### src/rtl/mem_access_unit.sv
// rtl/mem_access_unit.sv - MEM-stage load/store initiator for a word-addressed data memory
//
// Purpose:
//   Accepts byte-addressed load/store requests (byte/half/word, signed/unsigned).
//   Loads extract and extend a lane of the 32-bit word. Sub-word stores use
//   read-modify-write. Misaligned or reserved-size requests complete at once with
//   err_o and never touch memory. Big-endian lanes: byte offset 0 = bits [31:24].
//
// Ports:
//   clk_i, rst_i     clock, synchronous active-high reset
//   req_i            request strobe, taken only while idle
//   is_store_i       1 = store, 0 = load
//   size_i           00 byte, 01 half, 10 word, 11 reserved
//   unsigned_i       zero-extend loads when 1
//   byte_addr_i      byte address (ADDR_W+2 bits)
//   store_data_i     right-justified store data
//   busy_o           high whenever not idle
//   done_o, err_o    one-cycle completion pulse and its error flag
//   load_data_o      extended load result, held until the next load completes
//   mem_read_o       memory read strobe
//   mem_write_o      memory write strobe
//   address_o        memory word address
//   write_data_o     memory write data
//   read_data_i      registered memory read data
module mem_access_unit #(
  parameter int ADDR_W = 16
) (
  input  logic              clk_i,
  input  logic              rst_i,
  input  logic              req_i,
  input  logic              is_store_i,
  input  logic [1:0]        size_i,
  input  logic              unsigned_i,
  input  logic [ADDR_W+1:0] byte_addr_i,
  input  logic [31:0]       store_data_i,
  output logic              busy_o,
  output logic              done_o,
  output logic              err_o,
  output logic [31:0]       load_data_o,
  output logic              mem_read_o,
  output logic              mem_write_o,
  output logic [ADDR_W-1:0] address_o,
  output logic [31:0]       write_data_o,
  input  logic [31:0]       read_data_i
);

  typedef enum logic [2:0] {S_IDLE, S_RD, S_EXT, S_MERGE, S_WR} state_e;

  state_e            state_q;
  logic              done_q, err_q, mem_read_q, mem_write_q;
  logic [ADDR_W-1:0] address_q;
  logic [31:0]       write_data_q, load_data_q;
  logic              is_store_q, unsigned_q;
  logic [1:0]        size_q, off_q;
  logic [15:0]       store_q;

  logic        misalign;
  logic [7:0]  byte_lane;
  logic [15:0] half_lane;
  logic [31:0] load_data_d, write_data_d;

  always_comb begin
    misalign = 1'b1;
    case (size_i)
      2'b00:   misalign = 1'b0;
      2'b01:   misalign = byte_addr_i[0];
      2'b10:   misalign = |byte_addr_i[1:0];
      default: misalign = 1'b1;
    endcase
  end

  // Lane selection works on the latched offset; ReadData arrives after the request is gone.
  always_comb begin
    byte_lane = 8'h00;
    case (off_q)
      2'd0: byte_lane = read_data_i[31:24];
      2'd1: byte_lane = read_data_i[23:16];
      2'd2: byte_lane = read_data_i[15:8];
      2'd3: byte_lane = read_data_i[7:0];
      default: byte_lane = 8'h00;
    endcase
    half_lane = off_q[1] ? read_data_i[15:0] : read_data_i[31:16];

    load_data_d = read_data_i;
    case (size_q)
      2'b00:   load_data_d = {{24{~unsigned_q & byte_lane[7]}}, byte_lane};
      2'b01:   load_data_d = {{16{~unsigned_q & half_lane[15]}}, half_lane};
      default: load_data_d = read_data_i;
    endcase
  end

  // Read-modify-write merge: only the addressed lane is replaced.
  always_comb begin
    write_data_d = read_data_i;
    if (size_q == 2'b00) begin
      case (off_q)
        2'd0: write_data_d[31:24] = store_q[7:0];
        2'd1: write_data_d[23:16] = store_q[7:0];
        2'd2: write_data_d[15:8]  = store_q[7:0];
        2'd3: write_data_d[7:0]   = store_q[7:0];
        default: write_data_d = read_data_i;
      endcase
    end else if (off_q[1]) begin
      write_data_d[15:0] = store_q;
    end else begin
      write_data_d[31:16] = store_q;
    end
  end

  always_ff @(posedge clk_i) begin
    if (rst_i) begin
      state_q      <= S_IDLE;
      done_q       <= 1'b0;
      err_q        <= 1'b0;
      mem_read_q   <= 1'b0;
      mem_write_q  <= 1'b0;
      address_q    <= '0;
      write_data_q <= '0;
      load_data_q  <= '0;
      is_store_q   <= 1'b0;
      unsigned_q   <= 1'b0;
      size_q       <= 2'b00;
      off_q        <= 2'b00;
      store_q      <= '0;
    end else begin
      done_q <= 1'b0;
      err_q  <= 1'b0;
      case (state_q)
        S_IDLE: begin
          if (req_i) begin
            if (misalign) begin
              done_q <= 1'b1;
              err_q  <= 1'b1;
            end else begin
              is_store_q <= is_store_i;
              unsigned_q <= unsigned_i;
              size_q     <= size_i;
              off_q      <= byte_addr_i[1:0];
              store_q    <= store_data_i[15:0];
              address_q  <= byte_addr_i[ADDR_W+1:2];
              if (is_store_i && size_i == 2'b10) begin
                // Full-word store needs no read.
                write_data_q <= store_data_i;
                mem_write_q  <= 1'b1;
                state_q      <= S_WR;
              end else begin
                mem_read_q <= 1'b1;
                state_q    <= S_RD;
              end
            end
          end
        end
        S_RD: begin
          mem_read_q <= 1'b0;
          state_q    <= is_store_q ? S_MERGE : S_EXT;
        end
        S_EXT: begin
          load_data_q <= load_data_d;
          done_q      <= 1'b1;
          state_q     <= S_IDLE;
        end
        S_MERGE: begin
          write_data_q <= write_data_d;
          mem_write_q  <= 1'b1;
          state_q      <= S_WR;
        end
        S_WR: begin
          mem_write_q <= 1'b0;
          done_q      <= 1'b1;
          state_q     <= S_IDLE;
        end
        default: state_q <= S_IDLE;
      endcase
    end
  end

  assign busy_o       = (state_q != S_IDLE);
  assign done_o       = done_q;
  assign err_o        = err_q;
  assign load_data_o  = load_data_q;
  assign mem_read_o   = mem_read_q;
  assign mem_write_o  = mem_write_q;
  assign address_o    = address_q;
  assign write_data_o = write_data_q;

endmodule

### config.mk
export PLATFORM = asap7
export DESIGN_NAME = mem_access_unit
export DESIGN_NICKNAME = d
export VERILOG_FILES = /design/src/rtl/mem_access_unit.sv
export SDC_FILE = /design/constraint.sdc
export NUM_CORES = 1
export LEC_CHECK = 0
export BUFFER_PORTS_ARGS = -buffer_cell BUFx4_ASAP7_75t_R
export CORE_ASPECT_RATIO = 0.75
export CORE_MARGIN = 3
export CORE_UTILIZATION = 55
export CORNER = BC
export DETAILED_ROUTE_END_ITERATION = 7
export HOLD_SLACK_MARGIN = 10.0
export PLACE_DENSITY = 0.83
export SYNTH_ARGS = -nofsm -noshare
export SYNTH_HDL_FRONTEND = slang
export SYNTH_SLANG_ARGS = --single-unit
### constraint.sdc
# times in ps, capacitances in fF
create_clock -name clk_i -period 239 [get_ports clk_i]
set_input_delay 35.85 -clock clk_i [delete_from_list [all_inputs] [get_ports clk_i]]
set_output_delay 35.85 -clock clk_i [all_outputs]
set_load 5 [all_outputs]
==> metrics.md, run 1 <==
| Metric | Value |
|---|---|
| Overall die area | between 300 and 400 um2 |
| Die Width | 20.5 um |
| CP Capture Type | flop |
| Global route overflow | 0 |
| Final HPWL from detailed placement | roughly 2 mm |
| Clock sinks | about 110 |
| Required time at the endpoint of the critical path | 283 ps |
| Power per cell area | between 10,000 and 15,000 mW/mm2 |
| DIE HEIGHT | between 15 and 20 um |
| Fin Hold WS | approximately 12 ps |
| Transition time of the tightest slew-check pin | ~110 ps |
| Fraction of post-synthesis cell area in the top cell type by area | 0.365 |
| Max VDD drop | 4.73 mV |
| Remaining max-slew budget at the tightest pin | 0.644 |
| Wire length of the first global-routing pass | between 3 and 4 mm |
| Combinational cell fraction of total power | 0.276 |
| Area growth from synthesis to final layout | 25.5% |
| Clk pwr share | 0.230 |
| Endpoints failing hold | 0 |
| Critical path startpoint category | flop |
| Starting Density | 0.571 |
| Crit Path Max Fanout | 50 |
| Amount of wire on M3 after detailed routing | around 1.1 mm |
| Final-report max-slew violation count | 0 |
| Placed inst area | 103 um2 |
| Leading post-synthesis cells by cell area | DFFHQNx1, NAND2x1, OA211x2, AOI221x1, INVx1 |
| Sw Pwr | around 480 uW |
| Number of buffers added by the clock tree synthesis step | 9 |
| Total nets after synthesis | slightly below 800 |
| WL M4 | about 480 um |
| Core area | ~150 um2 |
| Layout Cells excl Fill | between 900 and 1,000 |
| RSZ-0062 raised after global routing | no |
| Endpoint of the most critical register-to-register path | address_o[5] |
| Root Buffer | BUFx4 |
| Outcome | complete, no violations |
| Final critical-path required period | about 230 ps |
| Final layout net count | between 900 and 1,000 |
| Cell accounting for the most synthesized area | DFFHQNx1 |
| Pin count of the biggest net entering global routing | between 50 and 60 |
| Detailed-route wire length per cell | about 2.7 um |
| Clock tree from TritonCTS | done |
| Routed Wire Length | between 2 and 3 mm |
| Proportion of power drawn by flip-flops and latches | 0.494 |
| Placer's final routability congestion estimate | approximately 0.62 |
| Uppermost routed layer | M6 |
| Sequential fraction of the synthesis area | 0.365 |
| Clock insertion delay at the later pin of the skew report | approximately 53 ps |
| Distinct cell type count after synthesis | 27 |
| # H-tree levels | 3 |
| Via count | around 7,500 |
| Number of routed nets with antenna violations | 0 |
| Depth of the worst register-to-register path | 6 |
| Data arrival time of the worst path | 273 ps |
| Buffer levels on the longest clock path | 2 |
| Floorplan row count | 39 |
| Setup Crit Path Kind | flop to flop |
| Highest attainable clock frequency | roughly 4400 MHz |
| Synthesized area per cell | between 0.1 and 0.15 um2 |
| Starting DRC count in detailed routing | ~280 |
| Gate count of the mapped netlist | roughly 690 |
| Utilization of the core after routing | 0.716 |
| Critical Path Start | state_q[0] |
| Summed negative setup slack over all endpoints | 0 ps |
| Placed cell count | 900 |
| Per-cell via count in the routed design | just under 8 |
| Total of warnings raised by yosys | 1 |
| Detailed-routing wirelength on M2 | about 840 um |
| Worst setup path endpoint | address_o[5] |
| Final worst-path cycle share | 0.958 |
| Global router's overall resource usage | 0.0885 |
| Share of layout cells above drive strength 1 | 0.409 |
| Pleak | ~69 nW |
| Reg-to-reg setup timing slack | approximately 10 ps |
| Detailed-router iteration count before antenna repair | 4 |
| Total of max-cap violations | 0 |
| Flops & latches, synth | between 100 and 150 |
| I/O pin count | ~170 |
| Clock Skew | roughly 5.0 ps |
| Switching fraction of total power | 0.308 |
| Worst hold path class | input pin to flop |
| Total internal power | between 1 and 1.5 mW |
| Final Setup Violations | 0 |
| Number of diodes | 0 |
| Final non-filler cell area | ~110 um2 |
| Source of the worst register-to-register timing path | state_q[0] |
| Total DRC errors in the routed layout | 0 |
| Via count of the first global-routing pass | between 6,000 and 7,000 |
| Clock input transition at the sequential cells of the worst setup and hold paths | around 25 ps |
| Post-Syn Area | approximately 87 um2 |
| PortBufs | 173 |
-- cells in the mapped netlist --
cell type and n:
NAND2x1 84, AND4x1 21, NOR2x2 1, BUFx3 17, AO21x1 57, OA21x2 26, AO221x1 20, BUFx4f 5
AOI211x1 12, BUFx2 31, BUFx6f 5, NAND2x2 1, AND2x2 15, OA22x2 4, NOR2x1 6, BUFx12f 1
AO32x1 22, AOI221x1 27, AND2x4 1, DFFHQNx1 109, INVx1 119, AOI21x1 7, OR3x1 26, AND3x1 11
OA211x2 49, OR2x2 4, AOI22x1 10
-- what timing repair did --
| action | CTS | global route |
|---|---|---|
| endpoints found under the hold margin | 59 | 5 |
| setup buffers | 0 | 0 |
| gates resized for setup | 0 | 0 |
| hold buffers | 54 | 5 |
-- sequential cells by signal, indices dropped and copies added (netlist names) --
register      count
off_q             2
state_q           3
load_data_o      32
is_store_q        1
err_o             1
address_o        16
store_q          16
write_data_o     32
mem_read_o        1
mem_write_o       1
unsigned_q        1
done_o            1
size_q            2
-- metal layers --
layer / vias up / global-route usage
M7: - / 0
M6: 0 / 0
M5: 8 / 0.0361
M4: 135 / 0.0599
M3: 716 / 0.160
M2: 3828 / 0.181
M1: 2826 / -
-- layout make-up --
cell class | instances | area, um2
Sequential cell | 109 | 31.8
Inverter | 119 | 5.21
Timing Repair Buffer | 249 | 23.7
Tap cell | 78 | 2.27
Fill cell | 753 | 43.3
Multi-Input combinational cell | 404 | 44.7
Clock buffer | 13 | 1.25
Clock inverter | 3 | 0.248
-- kinds of logic after synthesis --
| family | after synthesis | share of synthesized area |
|---|---|---|
| buffers and inverters | 178 | 0.121 |
| AND/OR/NAND/NOR | 170 | 0.177 |
| flip-flops | 109 | 0.365 |
| AO/OA/AOI/OAI | 234 | 0.337 |
-- power by group through the flow --
stage	clock (mW)	combinational [mW]	sequential, mW
after CTS	0.356	0.421	0.762
after global placement	0	0.395	0.789
final	0.356	0.426	0.762
after detailed placement	0	0.399	0.789
after global routing	0.374	0.441	0.764
after floorplan	0	0.289	0.780
-- cell usage in the layout (no fill, tap or decap), drive strengths merged --
master	count
INV	122
AOI22	10
AOI221	27
OR2	4
AO32	22
AND4	21
AO21	57
AOI211	12
AND2	16
OR3	26
NAND2	85
NOR2	7
BUF	262
OA22	4
AO221	20
DFFHQN	109
AOI21	7
AND3	11
OA21	26
OA211	49
-- worst max-delay path, cell delays in order, from the launching register on --
cell and delay, ps:
DFFHQNx1 59, AND3x1 30, NAND2x1 8, AO21x2 27, BUFx6f 23, NAND2x1 20, OA211x2 22
-- per-stage QoR --
step                power, mW  worst slack, ps
finish                   1.54             10.0
detailed placement       1.19             20.8
global route             1.58             3.66
global placement         1.18             25.8
CTS                      1.54             16.4
floorplan                1.07             51.2
-- worst min path at each step --
| stage | end | cells after the start | slack (ps) | start |
|---|---|---|---|---|
| finish | load_data_o[8] | 3 | 12 | read_data_i[8] |
| global route | load_data_o[8] | 3 | 11 | read_data_i[8] |
| CTS | load_data_o[23] | 3 | 10 | read_data_i[23] |
| detailed placement | mem_read_o | 1 | 37 | mem_read_o |
| global placement | mem_read_o | 1 | 36 | mem_read_o |
| floorplan | mem_read_o | 1 | 35 | mem_read_o |
Note: power is estimated with default switching activity, not from simulation.
==> inputs of run 2 (changes only) <==
--- a/config.mk
+++ b/config.mk
@@ -8,11 +8,11 @@
 export BUFFER_PORTS_ARGS = -buffer_cell BUFx4_ASAP7_75t_R
 export CORE_ASPECT_RATIO = 0.75
 export CORE_MARGIN = 3
-export CORE_UTILIZATION = 55
+export CORE_UTILIZATION = 49
 export CORNER = BC
 export DETAILED_ROUTE_END_ITERATION = 7
 export HOLD_SLACK_MARGIN = 10.0
-export PLACE_DENSITY = 0.83
+export PLACE_DENSITY = 0.78
 export SYNTH_ARGS = -nofsm -noshare
 export SYNTH_HDL_FRONTEND = slang
 export SYNTH_SLANG_ARGS = --single-unit
==> constraint.sdc (replaced) <==
# times in ps, capacitances in fF
create_clock -name clk_i -period 210 [get_ports clk_i]
set_input_delay 31.5 -clock clk_i [delete_from_list [all_inputs] [get_ports clk_i]]
set_output_delay 31.5 -clock clk_i [all_outputs]
set_load 5 [all_outputs]
==> metrics.md, run 2 (same netlist as run 1, synthesis figures left out) <==
| Metric | Value |
|---|---|
| Outcome | complete, no violations |
| Routed Wire Length | 2.67 mm (+1.6%) |
| Clock insertion delay at the later pin of the skew report | 51 ps (-2 ps) |
| Die Width | 21.4 um (+4.2%) |
| Root Buffer | BUFx4 |
| Global router's overall resource usage | 0.0829 (-0.00569) |
| # H-tree levels | 3 (unchanged) |
| Core area | 170 um2 (+11%) |
| Clock Skew | 3.51 ps (-1.52 ps) |
| Endpoint of the most critical register-to-register path | load_data_o[24] |
| Final-report max-slew violation count | 0 (unchanged) |
| Per-cell via count in the routed design | 7.65 (-0.76%) |
| Crit Path Max Fanout | 33 (-34%) |
| Highest cell delay on the worst timing path | 47 ps (-13 ps) |
| Global route overflow | 0 (unchanged) |
| Number of buffers and inverters on the critical path | 1 (unchanged) |
| Max VDD drop | 6.03 mV (+28%) |
| Total of max-cap violations | 0 (unchanged) |
| PortBufs | 173 (unchanged) |
| Number of diodes | 0 (unchanged) |
| Pin count of the biggest net entering global routing | 48 (-5.9%) |
| Worst path depth | 5 (-1) |
| Wire length of the first global-routing pass | 3.91 mm (+0.46%) |
| Number of routed nets with antenna violations | 0 (unchanged) |
| Sum of internal, switching and leakage power | 1.84 mW (+19%) |
| Transition time of the tightest slew-check pin | 84.9 ps (-29.0 ps) |
| RSZ-0062 raised after global routing | no |
| Setup Crit Path Kind | flop to flop |
| Source of the worst register-to-register timing path | off_q[1] |
| Endpoints failing hold | 0 (unchanged) |
| Critical path startpoint category | flop |
| Floorplan row count | 41 (+5.1%) |
| Final Setup Violations | 0 (unchanged) |
| Detailed-router iteration count before antenna repair | 4 (unchanged) |
| Worst hold endpoint | write_data_o[21] |
| Buffer levels on the longest clock path | 2 (unchanged) |
| Pleak | 70.9 nW (+2.5%) |
| Reg-to-reg setup timing slack | 3 ps (-7 ps) |
| Slowest CP cell | DFFHQNx1 |
| Min-Delay Startpoint | store_data_i[21] |
| Final layout net count | 991 (+1.0%) |
| Required time at the endpoint of the critical path | 249 ps (-35 ps) |
| Overall die area | 375 um2 (+8.2%) |
| Final critical-path required period | 207 ps (-22.3 ps) |
| Data arrival time of the worst path | 245 ps (-28 ps) |
| Worst hold path class | input pin to flop |
| Placer's final routability congestion estimate | 0.595 (-3.8%) |
| Final worst-path cycle share | 0.984 (+0.0259) |
| Critical Path Start | off_q[1] |
| DIE HEIGHT | 17.5 um (+3.8%) |
| Clock tree from TritonCTS | done |
| Number of buffers added by the clock tree synthesis step | 9 (unchanged) |
| Summed negative setup slack over all endpoints | 0 ps (unchanged) |
| Highest attainable clock frequency | 4840 MHz (+11%) |
| CP Capture Type | flop |
| Total DRC errors in the routed layout | 0 (unchanged) |
| Power per cell area | 16,600 mW/mm2 (+18%) |
| Cell depth of the worst hold path | 3 (unchanged) |
| Detailed-route wire length per cell | 2.70 um (+0.16%) |
| Final HPWL from detailed placement | 2.10 mm (+2.2%) |
| Detailed-routing wirelength on M2 | 915 um (+9.4%) |
| Via count | 7,563 (+0.67%) |
| Top Family by Delay on Critical Path | compound AO/OA/AOI/OAI gates |
| Most frequent cell on the critical path | OA21x2 |
| WL M4 | 485 um (+0.41%) |
| Sequence of cells on the critical path | BUFx6f -> OA211x2 -> OA21x2 -> OA21x2 -> AOI221x1 |
| Most common library cell in the layout ignoring fill and taps | BUFx4 |
| Remaining max-slew budget at the tightest pin | 0.735 (+0.0905) |
| I/O pin count | 174 (unchanged) |
| Clock input transition at the sequential cells of the worst setup and hold paths | 24 ps (about the same) |
| Share of layout cells above drive strength 1 | 0.417 (+0.00762) |
| Via count of the first global-routing pass | 6,912 (+0.85%) |
| Starting DRC count in detailed routing | 259 (-7.8%) |
| Leading cell types in the layout, fill and taps excluded | BUFx4, INVx1, DFFHQNx1 |
| Clock sinks | 109 (unchanged) |
| Amount of wire on M3 after detailed routing | 1.10 mm (-2.2%) |
| Starting Density | 0.512 (-0.0584) |
| Area growth from synthesis to final layout | 27.3% |
| Depth of the worst register-to-register path | 5 (-1) |
## run 2: layer usage
| layer | vias to the layer above | track usage |
|---|---|---|
| M2 | 3915 | 0.175 |
| M5 | 2 | 0.0311 |
| M3 | 673 | 0.143 |
| M7 | - | 0 |
| M6 | 0 | 0 |
| M1 | 2846 | - |
| M4 | 127 | 0.0599 |
## run 2: per-stage QoR
step                      hold WS, ps  cell area, um2   util  cells  setup WS, ps
after floorplan                  35.2            87.0      -    691          22.2
after global placement           36.8             104  0.614    911          13.6
after detailed placement         37.1             104  0.614    911          9.67
after CTS                        10.9             111  0.651    987          1.69
after global routing             10.1             111  0.652    989         0.282
final                            12.3             111  0.652    989          3.38
## run 2: report_power, final
part / switching [mW] / leakage (nW) / total (mW) / internal [mW]
Combinational: 0.247 / 51.4 / 0.494 / 0.247
Clock: 0.270 / 1.64 / 0.486 / 0.217
Sequential: 0.0329 / 17.8 / 0.863 / 0.830
## run 2: worst min-delay path: cells and delay by family
family	cells	cell delay (ps)
buf+inv	1	16
compound gates	2	31
## run 2: repair_timing
action / CTS / global route
setup endpoints to repair: 0 / 16
setup buffers: 0 / 0
hold endpoints to repair: 66 / 2
hold buffers: 60 / 2
resized for setup: 0 / 1
## run 2: final cells by class
cell class | count | area (um2)
Tap cell | 82 | 2.39
Sequential cell | 109 | 31.8
Inverter | 119 | 5.22
Multi-Input combinational cell | 404 | 44.7
Clock inverter | 3 | 0.292
Fill cell | 859 | 59.1
Clock buffer | 13 | 1.69
Timing Repair Buffer | 259 | 24.6
## run 2: worst max-delay path by stage
stage / slack, ps / to
after floorplan: 22 / write_data_o[11]
after global routing: 0.3 / load_data_o[24]
final: 3 / load_data_o[24]
after global placement: 14 / load_data_o[20]
after detailed placement: 10 / load_data_o[24]
after CTS: 2 / load_data_o[24]
==> inputs of run 3 (changes only) <==
==> constraint.sdc (replaced) <==
# times in ps, capacitances in fF
create_clock -name clk_i -period 210 [get_ports clk_i]
set_input_delay 10.5 -clock clk_i [delete_from_list [all_inputs] [get_ports clk_i]]
set_output_delay 10.5 -clock clk_i [all_outputs]
set_load 5 [all_outputs]
==> metrics.md, run 3 (same netlist as run 1, synthesis figures left out) <==
| Metric | Value |
|---|---|
| Final worst-path cycle share | 1.01 (+0.0216) |
| Sum of internal, switching and leakage power | 1.99 mW (+8.1%) |
| Highest attainable clock frequency | 4740 MHz (-2.2%) |
| Layout Cells excl Fill | 1,156 (+17%) |
| Combinational cell fraction of total power | 0.288 (+0.020) |
| Critical Path Start | state_q[0] |
| Switching fraction of total power | 0.303 (+0.00512) |
| Overall die area | 375 um2 (unchanged) |
| Via count | 8,425 (+11%) |
| Max VDD drop | 7.65 mV (+27%) |
| I/O pin count | 174 (unchanged) |
| Global route overflow | 0 (unchanged) |
| Starting DRC count in detailed routing | 265 (+2.3%) |
| Outcome | complete, but fails checks |
| Share of layout cells above drive strength 1 | 0.511 (+0.0944) |
| Core area | 170 um2 (unchanged) |
| Highest cell delay on the worst timing path | 56 ps (+9 ps) |
| Placer's final routability congestion estimate | 0.596 (+0.18%) |
| Root Buffer | BUFx4 |
| RSZ-0062 raised after global routing | no |
| Final HPWL from detailed placement | 2.11 mm (+0.70%) |
| Setup Crit Path Kind | flop to flop |
| Most common library cell in the layout ignoring fill and taps | BUFx2 |
| Floorplan row count | 41 (unchanged) |
| Crit Path Max Fanout | 41 (+24%) |
| Transition time of the tightest slew-check pin | 89.5 ps (+4.60 ps) |
| Proportion of power drawn by flip-flops and latches | 0.435 (-0.033) |
| Worst hold path class | input pin to flop |
| Total of max-cap violations | 0 (unchanged) |
| Power per cell area | 16,100 mW/mm2 (-3.4%) |
| Pleak | 80.4 nW (+13%) |
| Most frequent cell on the critical path | NAND2x1 |
| Leading cell types in the layout, fill and taps excluded | BUFx2, BUFx4, INVx1 |
| Number of routed nets with antenna violations | 0 (unchanged) |
| Area growth from synthesis to final layout | 42.4% |
| Global router's overall resource usage | 0.0901 (+0.00724) |
| Sw Pwr | 603 uW (+9.9%) |
| Clock input transition at the sequential cells of the worst setup and hold paths | 27 ps (+3 ps) |
| Total DRC errors in the routed layout | 0 (unchanged) |
| Detailed-router iteration count before antenna repair | 4 (unchanged) |
| # H-tree levels | 3 (unchanged) |
| Critical path startpoint category | flop |
| Least setup slack across all paths after layout | -1.16 ps (-4.54 ps) |
| Summed negative setup slack over all endpoints | -1.64 ps (-1.64 ps) |
| Data arrival time of the worst path | 256 ps (+11 ps) |
| Placed cell count | 910 (-0.11%) |
| Minimum setup slack after placement | 5.95 ps (-3.72 ps) |
| DIE HEIGHT | 17.5 um (unchanged) |
| Per-cell via count in the routed design | 7.29 (-4.7%) |
| Pin count of the biggest net entering global routing | 48 (unchanged) |
| Slowest CP cell | DFFHQNx2 |
| Number of diodes | 0 (unchanged) |
| Number of buffers added by the clock tree synthesis step | 9 (unchanged) |
| Via count of the first global-routing pass | 7,631 (+10%) |
| Endpoints failing hold | 0 (unchanged) |
| Total internal power | 1.39 mW (+7.3%) |
| Remaining max-slew budget at the tightest pin | 0.720 (-0.0144) |
| Sequence of cells on the critical path | AND3x1 -> NAND2x1 -> AO21x2 -> BUFx6f -> NAND2x1 -> OA211x2 -> BUFx2 |
| Wire length of the first global-routing pass | 4.27 mm (+9.1%) |
| Source of the worst register-to-register timing path | state_q[0] |
| Starting Density | 0.512 (unchanged) |
| CP Capture Type | flop |
| Min-Delay Startpoint | store_data_i[27] |
| Final Setup Violations | 2 (+2) |
| Failing checks | negative setup slack |
| Final critical-path required period | 211 ps (+4.54 ps) |
| Buffer levels on the longest clock path | 2 (unchanged) |
| Count of fill cells added during filler insertion | 749 (-13%) |
| Final-report max-slew violation count | 0 (unchanged) |
| Required time at the endpoint of the critical path | 255 ps (+6 ps) |
| Clock Skew | 4.79 ps (+1.29 ps) |
| Detailed-route wire length per cell | 2.54 um (-5.8%) |
| Die Width | 21.4 um (unchanged) |
| Clk pwr share | 0.277 (+0.013) |
| Clock tree from TritonCTS | done |
| Routed Wire Length | 2.94 mm (+10%) |
| Clock sinks | 109 (unchanged) |
| Clock insertion delay at the later pin of the skew report | 53 ps (+2 ps) |
| PortBufs | 173 (unchanged) |
| Final layout net count | 1,158 (+17%) |
run 3: area by class of cell:
type	instances	area (um2)	area share
Clock buffer	11	1.79	0.0145
Clock inverter	5	0.948	0.00765
Inverter	119	5.22	0.0421
Multi-Input combinational cell	404	44.7	0.361
Sequential cell	109	31.8	0.257
Tap cell	82	2.39	0.0193
Timing Repair Buffer	426	37.0	0.299
run 3: worst paths after layout:
kind / to / slack, ps / cells after the start
setup / recovery: store_q[8] / -1 / 7
hold / removal: write_data_o[27] / 11 / 5
setup reg to reg: store_q[8] / -1 / 7
hold reg to reg: mem_read_o / 39 / 1
run 3: per-stage QoR:
step	hold WS, ps	instance area [um2]	util
floorplan	16.2	87.0	-
global placement	36.2	104	0.613
detailed placement	36.0	104	0.613
CTS	-11.3	120	0.709
global route	10.3	124	0.730
finish	11.2	124	0.730
run 3: timing repair:
action	in CTS	in global routing
endpoints found under the hold margin	107	33
setup buffers	0	2
hold buffers	186	42
resized for setup	0	5
setup endpoints to repair	0	51
run 3: metal layers:
layer / share of wire / track usage / wire length, um
M7: 0 / 0 / 0
M5: 0.051 / 0.0294 / 149
M6: 0 / 0 / 0
M4: 0.18 / 0.0608 / 526
M2: 0.32 / 0.184 / 951
M3: 0.45 / 0.168 / 1310
run 3: power by group through the flow:
stage | Sequential [mW] | Clock, mW | Combinational (mW)
after detailed placement | 0.895 | 0 | 0.463
final | 0.866 | 0.551 | 0.574
after floorplan | 0.888 | 0 | 0.329
after global routing | 0.868 | 0.569 | 0.595
after global placement | 0.895 | 0 | 0.459
after CTS | 0.864 | 0.550 | 0.548
run 3: critical path: cells and delay by family (launching register included):
kind	cells	cell delay, ps
DFF	1	56
buffers and inverters	2	38
and+or+nand+nor	3	52
AOI/OAI and AO/OA	2	43
